[src/rtl/mul_pkg.sv]
// Shared types and sizing for the iterative shift-add multiplier.
package mul_pkg;

    typedef enum logic [1:0] {
        IDLE = 2'd0,
        CALC = 2'd1,
        DONE = 2'd2
    } mul_state_t;

    localparam int MUL_WIDTH = 32;
    localparam int CNT_W     = $clog2(MUL_WIDTH);

    function automatic int cnt_width(input int width);
        return (width > 1) ? $clog2(width) : 1;
    endfunction

endpackage

[src/rtl/iter_mul_if.sv]
// Operand/result bundle between the deserialiser, the multiplier and the serialiser.
interface iter_mul_if
    import mul_pkg::*;
#(
    parameter int WIDTH = MUL_WIDTH
);
    logic             start;
    logic [WIDTH-1:0] a;
    logic [WIDTH-1:0] b;
    logic [WIDTH-1:0] z;
    logic             busy;
    logic             done;
    logic             overflow;

    modport master (
        output start, a, b,
        input  z, busy, done, overflow
    );

    modport slave (
        input  start, a, b,
        output z, busy, done, overflow
    );
endinterface

[src/rtl/iter_mul.sv]
// Radix-2 shift-add unsigned multiplier, one partial product per cycle; done WIDTH+1 edges after launch.
// No backpressure: start rising edges outside IDLE are dropped; ITER_MUL_SAT_EN saturates z on overflow.
module iter_mul
    import mul_pkg::*;
#(
    parameter int WIDTH = MUL_WIDTH
) (
    input  logic       clk,
    input  logic       reset,
    iter_mul_if.slave  bus
);

    localparam int CW = cnt_width(WIDTH);

    mul_state_t         state_q, state_d;
    logic               start_q;
    logic [2*WIDTH-1:0] acc_q, acc_d;
    logic [WIDTH-1:0]   mcand_q, mcand_d;
    logic [WIDTH-1:0]   mplier_q, mplier_d;
    logic [CW-1:0]      cnt_q, cnt_d;
    logic [WIDTH-1:0]   z_q, z_d;
    logic               ovf_q, ovf_d;

    logic               launch;
    logic [WIDTH:0]     sum;
    logic [2*WIDTH-1:0] acc_step;
    logic [WIDTH-1:0]   mplier_step;
    logic               prod_hi_nz;

    assign launch = bus.start & ~start_q & (state_q == IDLE);

    // One step of {sum, acc_lo, mplier} >> 1; after WIDTH steps acc holds the full product.
    always_comb begin
        sum         = {1'b0, acc_q[2*WIDTH-1:WIDTH]}
                    + {1'b0, (mplier_q[0] ? mcand_q : {WIDTH{1'b0}})};
        acc_step    = {sum, acc_q[WIDTH-1:1]};
        mplier_step = {acc_q[0], mplier_q[WIDTH-1:1]};
        prod_hi_nz  = |acc_step[2*WIDTH-1:WIDTH];
    end

    always_comb begin
        state_d = state_q;
        case (state_q)
            IDLE:    if (launch)          state_d = CALC;
            CALC:    if (cnt_q == '0)     state_d = DONE;
            DONE:    if (!bus.start)      state_d = IDLE;
            default:                      state_d = IDLE;
        endcase
    end

    always_ff @(posedge clk or posedge reset) begin
        if (reset) begin
            state_q <= IDLE;
        end else begin
            state_q <= state_d;
        end
    end

    always_comb begin
        acc_d    = acc_q;
        mcand_d  = mcand_q;
        mplier_d = mplier_q;
        cnt_d    = cnt_q;
        z_d      = z_q;
        ovf_d    = ovf_q;
        if (launch) begin
            mcand_d  = bus.a;
            mplier_d = bus.b;
            acc_d    = '0;
            cnt_d    = CW'(WIDTH - 1);
        end else if (state_q == CALC) begin
            acc_d    = acc_step;
            mplier_d = mplier_step;
            cnt_d    = cnt_q - 1'b1;
            if (cnt_q == '0) begin
                ovf_d = prod_hi_nz;
`ifdef ITER_MUL_SAT_EN
                z_d   = prod_hi_nz ? {WIDTH{1'b1}} : acc_step[WIDTH-1:0];
`else
                z_d   = acc_step[WIDTH-1:0];
`endif
            end
        end
    end

    always_ff @(posedge clk or posedge reset) begin
        if (reset) begin
            start_q  <= 1'b0;
            acc_q    <= '0;
            mcand_q  <= '0;
            mplier_q <= '0;
            cnt_q    <= '0;
            z_q      <= '0;
            ovf_q    <= 1'b0;
        end else begin
            start_q  <= bus.start;
            acc_q    <= acc_d;
            mcand_q  <= mcand_d;
            mplier_q <= mplier_d;
            cnt_q    <= cnt_d;
            z_q      <= z_d;
            ovf_q    <= ovf_d;
        end
    end

    assign bus.z        = z_q;
    assign bus.overflow = ovf_q;
    assign bus.busy     = (state_q == CALC);
    assign bus.done     = (state_q == DONE);

endmodule
[src/flat_wrapper.sv]
// flat-port wrapper written by rule: the top's interface ports become plain ports
module iter_mul_flat import mul_pkg::*;
#(
    parameter int WIDTH = MUL_WIDTH
)
  (clk, reset, bus_start, bus_a, bus_b, bus_z, bus_busy, bus_done, bus_overflow);
  iter_mul_if #(.WIDTH(WIDTH)) bus_i ();
  input  logic clk;
  input  logic reset;
  input wire logic [$bits(bus_i.start)-1:0] bus_start;
  input wire logic [$bits(bus_i.a)-1:0] bus_a;
  input wire logic [$bits(bus_i.b)-1:0] bus_b;
  output wire logic [$bits(bus_i.z)-1:0] bus_z;
  output wire logic [$bits(bus_i.busy)-1:0] bus_busy;
  output wire logic [$bits(bus_i.done)-1:0] bus_done;
  output wire logic [$bits(bus_i.overflow)-1:0] bus_overflow;
  assign bus_i.start = bus_start;
  assign bus_i.a = bus_a;
  assign bus_i.b = bus_b;
  assign bus_z = bus_i.z;
  assign bus_busy = bus_i.busy;
  assign bus_done = bus_i.done;
  assign bus_overflow = bus_i.overflow;
  iter_mul #(.WIDTH(WIDTH)) u_core (.clk(clk), .reset(reset), .bus(bus_i));
endmodule
[config.mk]
export PLATFORM = asap7
export DESIGN_NAME = iter_mul_flat
export DESIGN_NICKNAME = d
export VERILOG_FILES = /design/src/rtl/mul_pkg.sv /design/src/rtl/iter_mul_if.sv /design/src/rtl/iter_mul.sv /design/src/flat_wrapper.sv
export SDC_FILE = /design/constraint.sdc
export NUM_CORES = 1
export LEC_CHECK = 0
export BUFFER_PORTS_ARGS = -buffer_cell BUFx2_ASAP7_75t_R
export CORE_MARGIN = 0.75
export CORE_UTILIZATION = 50
export CORNER = TC
export DETAILED_ROUTE_END_ITERATION = 7
export GPL_ROUTABILITY_DRIVEN = 0
export GPL_TIMING_DRIVEN = 0
export HOLD_SLACK_MARGIN = 10.0
export PLACE_DENSITY = 0.69
export REMOVE_ABC_BUFFERS = 1
export SLEW_MARGIN = 20
export SYNTH_ARGS = -nofsm -noshare
export SYNTH_HDL_FRONTEND = slang
export SYNTH_SLANG_ARGS = --single-unit
export TNS_END_PERCENT = 1
[constraint.sdc]
# times in ps, capacitances in fF
create_clock -name clk -period 896 [get_ports clk]
set_clock_uncertainty 10 [all_clocks]
set_input_delay 134.4 -clock clk [delete_from_list [all_inputs] [get_ports clk]]
set_output_delay 134.4 -clock clk [all_outputs]
set_load 1 [all_outputs]
# Word level (Yosys, flattened, before mapping)
# Cells that the tools add are included.
[word_totals]
in_bits = 67
elab_cells = 36
output_inout_bits = 35
ff_bits = 169
[classes]
n_eq_ne = 5
n_reduce_logical = 6
bitwise = 4
mux = 11
addsub = 2
[ops]
columns = ["op", "count"]
rows = [
  ["$mux W64", 2],
  ["$mux W32", 3],
  ["$add A32 B32 Y33", 1],
  ["$reduce_or A32 Y1", 1],
  ["$mux W5", 2],
  ["$mux W2", 3],
  ["$pmux W2 S3", 1],
  ["$reduce_and A3 Y1", 2],
  ["$logic_not A5 Y1", 1],
  ["$sub A5 B1 Y5 const B", 1],
  ["$ne A2 B1 Y1 const B", 2],
  ["$and A1 B1 Y1", 2],
  ["$eq A2 B1 Y1 const B", 1],
  ["$eq A2 B2 Y1 const B", 1],
  ["$logic_not A2 Y1", 1],
  ["$ne A2 B2 Y1 const B", 1],
  ["$not A1 Y1", 2],
  ["$reduce_bool A2 Y1", 1],
]

# Longest topological paths before layout
# Gate-level depths: netlist of run 1.
[depth]
word_depth = 5
ltp_mapped = 17
depth_no_buf = 12

# Worst setup path after synthesis of run 1
# OpenSTA, ideal clock, no wires.
[synth_timing]
kind = "register to register"
from = "register u_core.mplier_q[0]"
to = "register u_core.ovf_q (netlist: u_core.bus.overflow)"
t_required_ps = 877.8
setup_ps = 8.2
n_path_buf = 5
stages_incl_launch_ff = 18
setup_slack_ps = 255.2
arrival_time_ps = 622.6
synth_period_minus_slack_ps = 640.8
path_cell_list = "DFFASRHQNx1 -> BUFx6f -> BUFx12f -> BUFx2 -> BUFx2 -> BUFx2 -> OR3x1 -> FAx1 -> OA211x2 -> OR3x1 -> XNOR2x2 -> AND5x1 -> AND3x1 -> AND5x1 -> AND5x1 -> AND5x2 -> AND5x2 -> AOI22x1"
[synth_via]
elab_chain_len = 3
[synth_rtl]
columns = ["element", "line_no", "rtl"]
rows = [
  ["start: declaration", "iter_mul.sv:19", "logic [WIDTH-1:0] mplier_q, mplier_d;"],
  ["start signal: assignment", "iter_mul.sv:99", "mplier_q <= mplier_d;"],
  ["$mux W32", "iter_mul.sv:35", "+ {1'b0, (mplier_q[0] ? mcand_q : {WIDTH{1'b0}})};"],
  ["$add A32 B32 Y33", "iter_mul.sv:35", ""],
  ["$reduce_or A32 Y1", "iter_mul.sv:38", "prod_hi_nz = |acc_step[2*WIDTH-1:WIDTH];"],
  ["end signal: assignment", "iter_mul.sv:102", "ovf_q <= ovf_d;"],
  ["end: declaration", "iter_mul.sv:22", "logic ovf_q, ovf_d;"],
]
# No other way between the ends.
# A chain may end at the register's enable or synchronous reset.

# Worst setup path in the final report of run 1
# Same ends and word-level chain as after synthesis.

==> run_results.csv, run 1 <==
group,metric,value,unit
run_status,status,"finished clean",
clocking,clock-root-buffer,"BUFx4",
synth,synth_cells,1125,
critical_path,end_kind,"flop",
synth,synthFlopType,"DFFASRHQNx1",
global_route,m2_usage,24.9,%
floorplan,rows,66,
global_route,grt_pass1_wl,4950,um
sta,timing_hold_violations_final,0,
synth,synth.most_common_cell,"DFFASRHQNx1",
critical_path,reg2reg_setup_slack,288,ps
sta,worstMarginPinSlew,192,ps
sta,layout_min_cycle_time,608,ps
sta,max_freq,1.65,GHz
drt,firstDrtPassIters,4,
pwr,p_per_area,8920,mW/mm2
clocking,clk_pin_slew,19,ps
synth,synth_xor_area_share,8.68,%
synth,synth_comb_area_leader,"compound AO/OA/AOI/OAI gates",
cells_and_area,syn2layout_area_growth,16.1,%
critical_path,max_stage_delay,77,ps
critical_path,worstPathArrival,675,ps
sta,relSlewSlack,40.0,%
synth,synth.area.top_cells,"DFFASRHQNx1 (40%), XNOR2x2 (5.4%), OA21x2 (4.6%)",
drt,postRouteAntennaNets,0,
min_path,hp-class,"in2reg",
place,hpwl,2300,um
synth,synthArstFlopShare,100,%
clocking,cts.sinks,169,
floorplan,die_x,19.4,um
sta,totalNegativeSetupSlack,0,ps
floorplan,die_area,377,um2
global_route,grt_pass1_vias,9945,
global_route,busiest_layer,"M2",
critical_path,cp_num_buf_inv,3,
cells_and_area,final_nets,1433,
place,numPortBuffers,101,
synth,yosys_warnings,1,
synth,synth_common_cells,"DFFASRHQNx1 (169), INVx1 (113), BUFx2 (81)",
cells_and_area,n_antenna_cell,0,
cells_and_area,fin_area,187,um2
clocking,clk_path_buf_depth,2,
global_route,grt_util_m3,19.4,%
global_route,grt_max_degree,47,
global_route,grt.overflow.total,0,
critical_path,worst_path_max_delay_cell,"OA211x2",
critical_path,cpMostUsedCell,"AND5x1",
critical_path,cp_max_fo,24,
clocking,ctsHoldBuffers,0,
global_route,grt_usage,9.83,%
critical_path,setup.worst_path.class,"reg2reg",
floorplan,io_pins,102,
floorplan,core_area,319,um2
drt,vias,11055,
pwr,vdd_drop_max,0.00246,V
clocking,cts_tree,"done",
clocking,cts_htree_levels,4,
cells_and_area,fill_cells,1649,
cells_and_area,multi_input_area,84.3,um2
synth,synthAdderAreaFrac,1.27,%
synth,synth_compound_area_share,24.5,%
clocking,cts-buffers-inserted,17,
synth,synth_cell_types,38,
drt,post-route-drc-count,0,
drt,drt-initial-drc-count,318,
critical_path,cp_cell_sequence,"BUFx6f, BUFx6f, INVx1, OA211x2, OR3x1, XNOR2x2, AND5x1, AND3x1, AND5x1, AND5x1, AND5x2, AND5x2, AOI22x1",
synth,synth_top_area_cell,"DFFASRHQNx1",
drt,finalWirelength,3050,um
clocking,cts_resized,0,
place,postPlaceCellArea,180,um2
synth,yosys.area_share.simple,18.0,%
run,maxCapViolCount,0,
sta,setup_violations,0,
pwr,finalPower,1.67,mW
cells_and_area,ff_latch_area,64.1,um2
synth,yosys_register_bits,169,
cells_and_area,drive_above_1_share,33.2,%
critical_path,start_kind,"flop",
synth,netlist_area,161,um2
synth,ys_seq_area_share,39.9,%
synth,netlist.area_leader.share,39.9,%
drt,via_per_inst,7.32,
clocking,cts_setup_buffers,0,
sta,holdWs,41.6,ps
floorplan,die_h,19.4,um
critical_path,cp.required,963,ps
drt,wire_per_inst,2.02,um
pwr,p_leak,140,nW
sta,rsz0062_at_grt,"no",
clocking,clk_latency,87,ps
synth,avgSynthCellArea,0.143,um2
global_route,grt_util_m4,1.81,%
sta,period_share,67.8,%
critical_path,critical-path-top-delay-family,"simple AND/OR/NAND/NOR gates",
floorplan,start_util,50.5,%
sta,slew_violations,0,
where the power goes:
group	internal, mW	leakage [nW]	total (mW)	switching [mW]
clock	0.0953	7.68	0.199	0.104
combinational	0.518	102	0.976	0.459
sequential	0.360	30.0	0.490	0.130
through the flow:
stage / instances / utilization [%] / setup WS [ps]
after floorplan: 1200 / - / -95.2
after global placement: 1433 / 54.0 / -498
after detailed placement: 1478 / 56.5 / 301
after CTS: 1510 / 58.6 / 290
after global routing: 1510 / 58.6 / 273
final: 1510 / 58.6 / 288
layer usage:
metal | vias to the layer above | part of all wire (%) | wire length [um]
M1 | 4166 | - | -
M2 | 6203 | 40 | 1230
M3 | 618 | 50 | 1510
M4 | 68 | 8.2 | 251
M5 | 0 | 2.1 | 63
M6 | 0 | 0 | 0
M7 | - | 0 | 0
state kept, by name, indices dropped and copies added, names as in the netlist:
signal and cells:
u_core.acc_q 64, u_core.bus.z 32, u_core.mcand_q 32, u_core.mplier_q 32, u_core.cnt_q 5, u_core.state_q 2
u_core.bus.overflow 1, u_core.start_q 1
cell usage in the layout (no fill, tap or decap), drive strengths merged:
master     count
AO221         40
OA31           3
DFFASRHQN    169
OR3           55
INV          121
OAI21         54
AND4           2
OA211         11
OAI22         20
TIEHI        169
AO22           3
OA22           3
XOR2          33
NAND3          5
AND5          10
BUF          164
CKINVDC        7
MAJ           14
AO32          17
OR4            2
NOR2          41
FA             1
OA21          73
XNOR2         54
AOI21         11
AO31          16
AND2          39
AND3          65
AOI22          1
AOI211         4
AO21          71
NAND2         71
OR2           29
final timing paths:
path / start / end / cells after the start
worst max-delay path: u_core.mplier_q[0] / u_core.bus.overflow / 13
worst min-delay path: bus_start / u_core.start_q / 1
worst max register to register: u_core.mplier_q[0] / u_core.bus.overflow / 13
worst min register to register: u_core.acc_q[23] / u_core.acc_q[22] / 1
max in group asynchronous: reset / u_core.acc_q[37] / 5
min in group asynchronous: reset / u_core.mplier_q[13] / 2
worst reg2reg max path, stage delays in order, from the launching register on:
cell and delay (ps):
DFFASRHQNx1 65, BUFx6f 30, BUFx6f 28, INVx1 69, OA211x2 78, OR3x1 38, XNOR2x2 35, AND5x1 41
AND3x1 27, AND5x1 44, AND5x1 42, AND5x2 39, AND5x2 41, AOI22x1 12
cells by family (layout without fill, tap and decap cells):
group / Yosys count / in the layout
compound gates: 327 / 327
xor+xnor: 87 / 87
fa+ha+maj: 15 / 15
buf+inv: 207 / 292
flops: 169 / 169
other cells: 1 / 169
simple gates: 319 / 319
layout make-up:
cell class                      instances  area share (%)
Inverter                              114            2.72
Multi-Input combinational cell        748            45.2
Tap cell                              132            2.06
Clock buffer                           18            1.91
Sequential cell                       169            34.3
Timing Repair Buffer                  146            8.15
Tie cell                              169            3.96
Clock inverter                         14            1.70
Power figures use the tool's default switching activity.
==> run 2, diff against run 1 <==
ABC_AREA = 1   (was unset)
PLACE_DENSITY = 0.72   (was 0.69)
clock period = 510 ps   (was 896 ps; I/O delays follow)
==> run_results.csv, run 2 <==
group,metric,value,unit
min_path,hp-class,"in2reg",
floorplan,die_x,19.2,um
sta,period_share,96.5,%
floorplan,rows,65,
sta,timing_hold_violations_final,0,
sta,max_freq,2.03,GHz
pwr,p_per_area,12600,mW/mm2
drt,m2Wirelength,1170,um
sta,setup_violations,0,
floorplan,core_area,310,um2
sta,worstMarginPinSlew,180,ps
synth,synth_cell_types,32,
critical_path,cp.required,566,ps
place,numPortBuffers,101,
clocking,cts-buffers-inserted,17,
drt,finalWirelength,3060,um
floorplan,die_area,368,um2
clocking,cts_tree,"done",
synth,synth.most_common_cell,"INVx1",
cells_and_area,largest_reg_flops,64,
clocking,cts_htree_levels,4,
pwr,finalPower,2.37,mW
synth,ys_seq_area_share,41.0,%
synth,yosys_register_bits,169,
sta,relSlewSlack,43.9,%
drt,drt-initial-drc-count,345,
synth,yosys_warnings,1,
synth,avgSynthCellArea,0.134,um2
critical_path,setup.worst_path.class,"reg2reg",
cells_and_area,final_cell_mix,"INVx1 (196), BUFx2 (187), DFFASRHQNx1 (169), TIEHIx1 (169), NOR2x1 (167)",
drt,via_per_inst,6.77,
drt,wire_per_inst,1.84,um
cells_and_area,drive_above_1_share,23.0,%
clocking,clk_path_buf_depth,2,
cells_and_area,n_antenna_cell,0,
synth,synth_common_cells,"INVx1 (198), DFFASRHQNx1 (169), NOR2x1 (168)",
cells_and_area,final_nets,1593,
critical_path,start_kind,"flop",
critical_path,worstPathArrival,548,ps
drt,post-route-drc-count,0,
pwr,switching_share,44.6,%
synth,synthArstFlopShare,100,%
cells_and_area,fin_area,188,um2
cells_and_area,fill_cells,1658,
sta,slew_violations,0,
clocking,clk_latency,94,ps
critical_path,cp_max_fo,11,
synth,synth_top_area_cell,"DFFASRHQNx1",
clocking,clock-root-buffer,"BUFx4",
drt,firstDrtPassIters,6,
cells_and_area,final_common_cell,"INVx1",
pwr,pwr-share-clk,14.1,%
sta,layout_min_cycle_time,492,ps
run,maxCapViolCount,0,
global_route,grt_pass1_vias,10476,
pwr,p_leak,132,nW
synth,synthFlopType,"DFFASRHQNx1",
global_route,grt_pass1_wl,4960,um
floorplan,io_pins,102,
floorplan,start_util,50.5,%
place,hpwl,2380,um
synth,netlist.area_leader.share,41.0,%
critical_path,end_kind,"flop",
global_route,grt_max_degree,47,
run_status,status,"finished clean",
place,postPlaceCellArea,176,um2
drt,wl_m4,263,um
drt,wl_m3,1560,um
drt,vias,11291,
clocking,cts.sinks,169,
pwr,vdd_drop_max,0.00384,V
pwr,p_seq_share,30.2,%
global_route,grt_usage,10.4,%
clocking,clk_pin_slew,17,ps
global_route,grt.overflow.total,0,
pwr,p_switching,1.06,mW
drt,postRouteAntennaNets,0,
floorplan,die_h,19.2,um
pwr,internal-power,1.31,mW
pwr,comb_power_share,55.8,%
synth,synth.area.top_cells,"DFFASRHQNx1 (41%), NOR2x1 (9.4%), INVx1 (5.5%)",
cells_and_area,regMostFlops,"u_core.acc_q",
cells_and_area,syn2layout_area_growth,20.5,%
synth,synth_cells,1169,
sta,rsz0062_at_grt,"no",
synth,netlist_area,156,um2
==> run 2: cell types whose count changed in the layout (fill, tap and decap cells not counted), sizes merged, moves of 26 or more <==
| cell | delta |
|---|---|
| NOR2 | +135 |
| INV | +90 |
| BUF | +79 |
| OA21 | -59 |
| XNOR2 | -53 |
| AOI21 | +52 |
| OR3 | -41 |
| NAND2 | +40 |
| AO32 | +36 |
| AND2 | -26 |
| OR2 | -26 |
==> run 2: cell families after synthesis <==
| kind of cell | count (synthesis) | synth area share [%] |
|---|---|---|
| other | 1 | 0.0280 |
| xor gates and xnor gates | 38 | 3.91 |
| buffers and inverters | 256 | 8.63 |
| adders and majority gates | 1 | 0.131 |
| and+or+nand+nor | 381 | 23.2 |
| AOI/OAI and AO/OA | 323 | 23.2 |
| DFF | 169 | 41.0 |
==> run 2: metrics by stage <==
stage / TNS (ps) / hold slack (ps) / util, % / std cells / setup slack, ps
after CTS: 0 / 11.2 / 60.3 / 1648 / 16.0
after global placement: -125084 / 53.5 / 54.9 / 1513 / -948
after detailed placement: -23.2 / 54.5 / 56.9 / 1548 / -16.2
after global routing: 0 / 9.92 / 60.8 / 1667 / 0.546
after floorplan: -60773 / 51.6 / - / 1282 / -570
final: 0 / 14.2 / 60.8 / 1667 / 17.6
==> run 2: worst paths after layout <==
| check | cells after the start | slack, ps | end | from |
|---|---|---|---|---|
| max in group asynchronous | 5 | 316 | u_core.acc_q[38] | reset |
| setup / recovery | 17 | 18 | u_core.bus.overflow | u_core.mplier_q[0] |
| hold reg to reg | 1 | 54 | u_core.acc_q[42] | u_core.acc_q[42] |
| setup reg to reg | 17 | 18 | u_core.bus.overflow | u_core.mplier_q[0] |
| min in group asynchronous | 3 | 17 | u_core.bus.z[9] | reset |
| hold / removal | 3 | 14 | u_core.mcand_q[15] | bus_a[15] |
==> run 2: power by group through the flow <==
stage	Clock (mW)	Combinational, mW	Sequential, mW
6_report	0.333	1.32	0.714
5_1_grt	0.349	1.38	0.725
4_1_cts	0.338	1.32	0.714
3_5_place_dp	0	1.30	0.724
3_3_place_gp	0	1.23	0.749
2_1_floorplan	0	1.08	0.732
==> run 2: critical path, stage by stage (launching register included) <==
cell and delay, ps:
DFFASRHQNx1 74, BUFx6f 31, BUFx6f 27, BUFx6f 27, NOR2x2 18, XOR2x2 39, NOR2x1 19, NAND2x1 24
NOR2x1 15, NAND2x1 21, NAND2x1 18, NAND2x1 22, NAND2x1 18, XOR2x2 38, NOR2x1 11, NAND2x1 17
NOR3x1 15, AOI21x1 13
==> run 2: area by class of cell <==
cell class                      count  area (um2)  area share, %
Tie cell                          169        7.39           3.92
Inverter                          201        8.89           4.72
Sequential cell                   169        64.1           34.0
Timing Repair Buffer              224        20.0           10.6
Multi-Input combinational cell    743        78.8           41.8
Tap cell                          130        3.79           2.01
Clock inverter                     12        1.75          0.929
Clock buffer                       19        3.75           1.99
==> run 2: routing by layer <==
metal | share of wire [%] | track usage (%)
M7 | 0 | 0
M4 | 8.6 | 2.09
M5 | 2.1 | 2.07
M2 | 38 | 25.0
M3 | 51 | 21.5
M6 | 0 | 0
==> run 2: what timing repair did <==
item | 4_1_cts | 5_1_grt
endpoints found under the setup margin | 2 | 1
hold buffers | 68 | 18
gates resized for setup | 0 | 1
setup buffers | 1 | 1
hold endpoints to repair | 109 | 18
pin swaps | 0 | 1
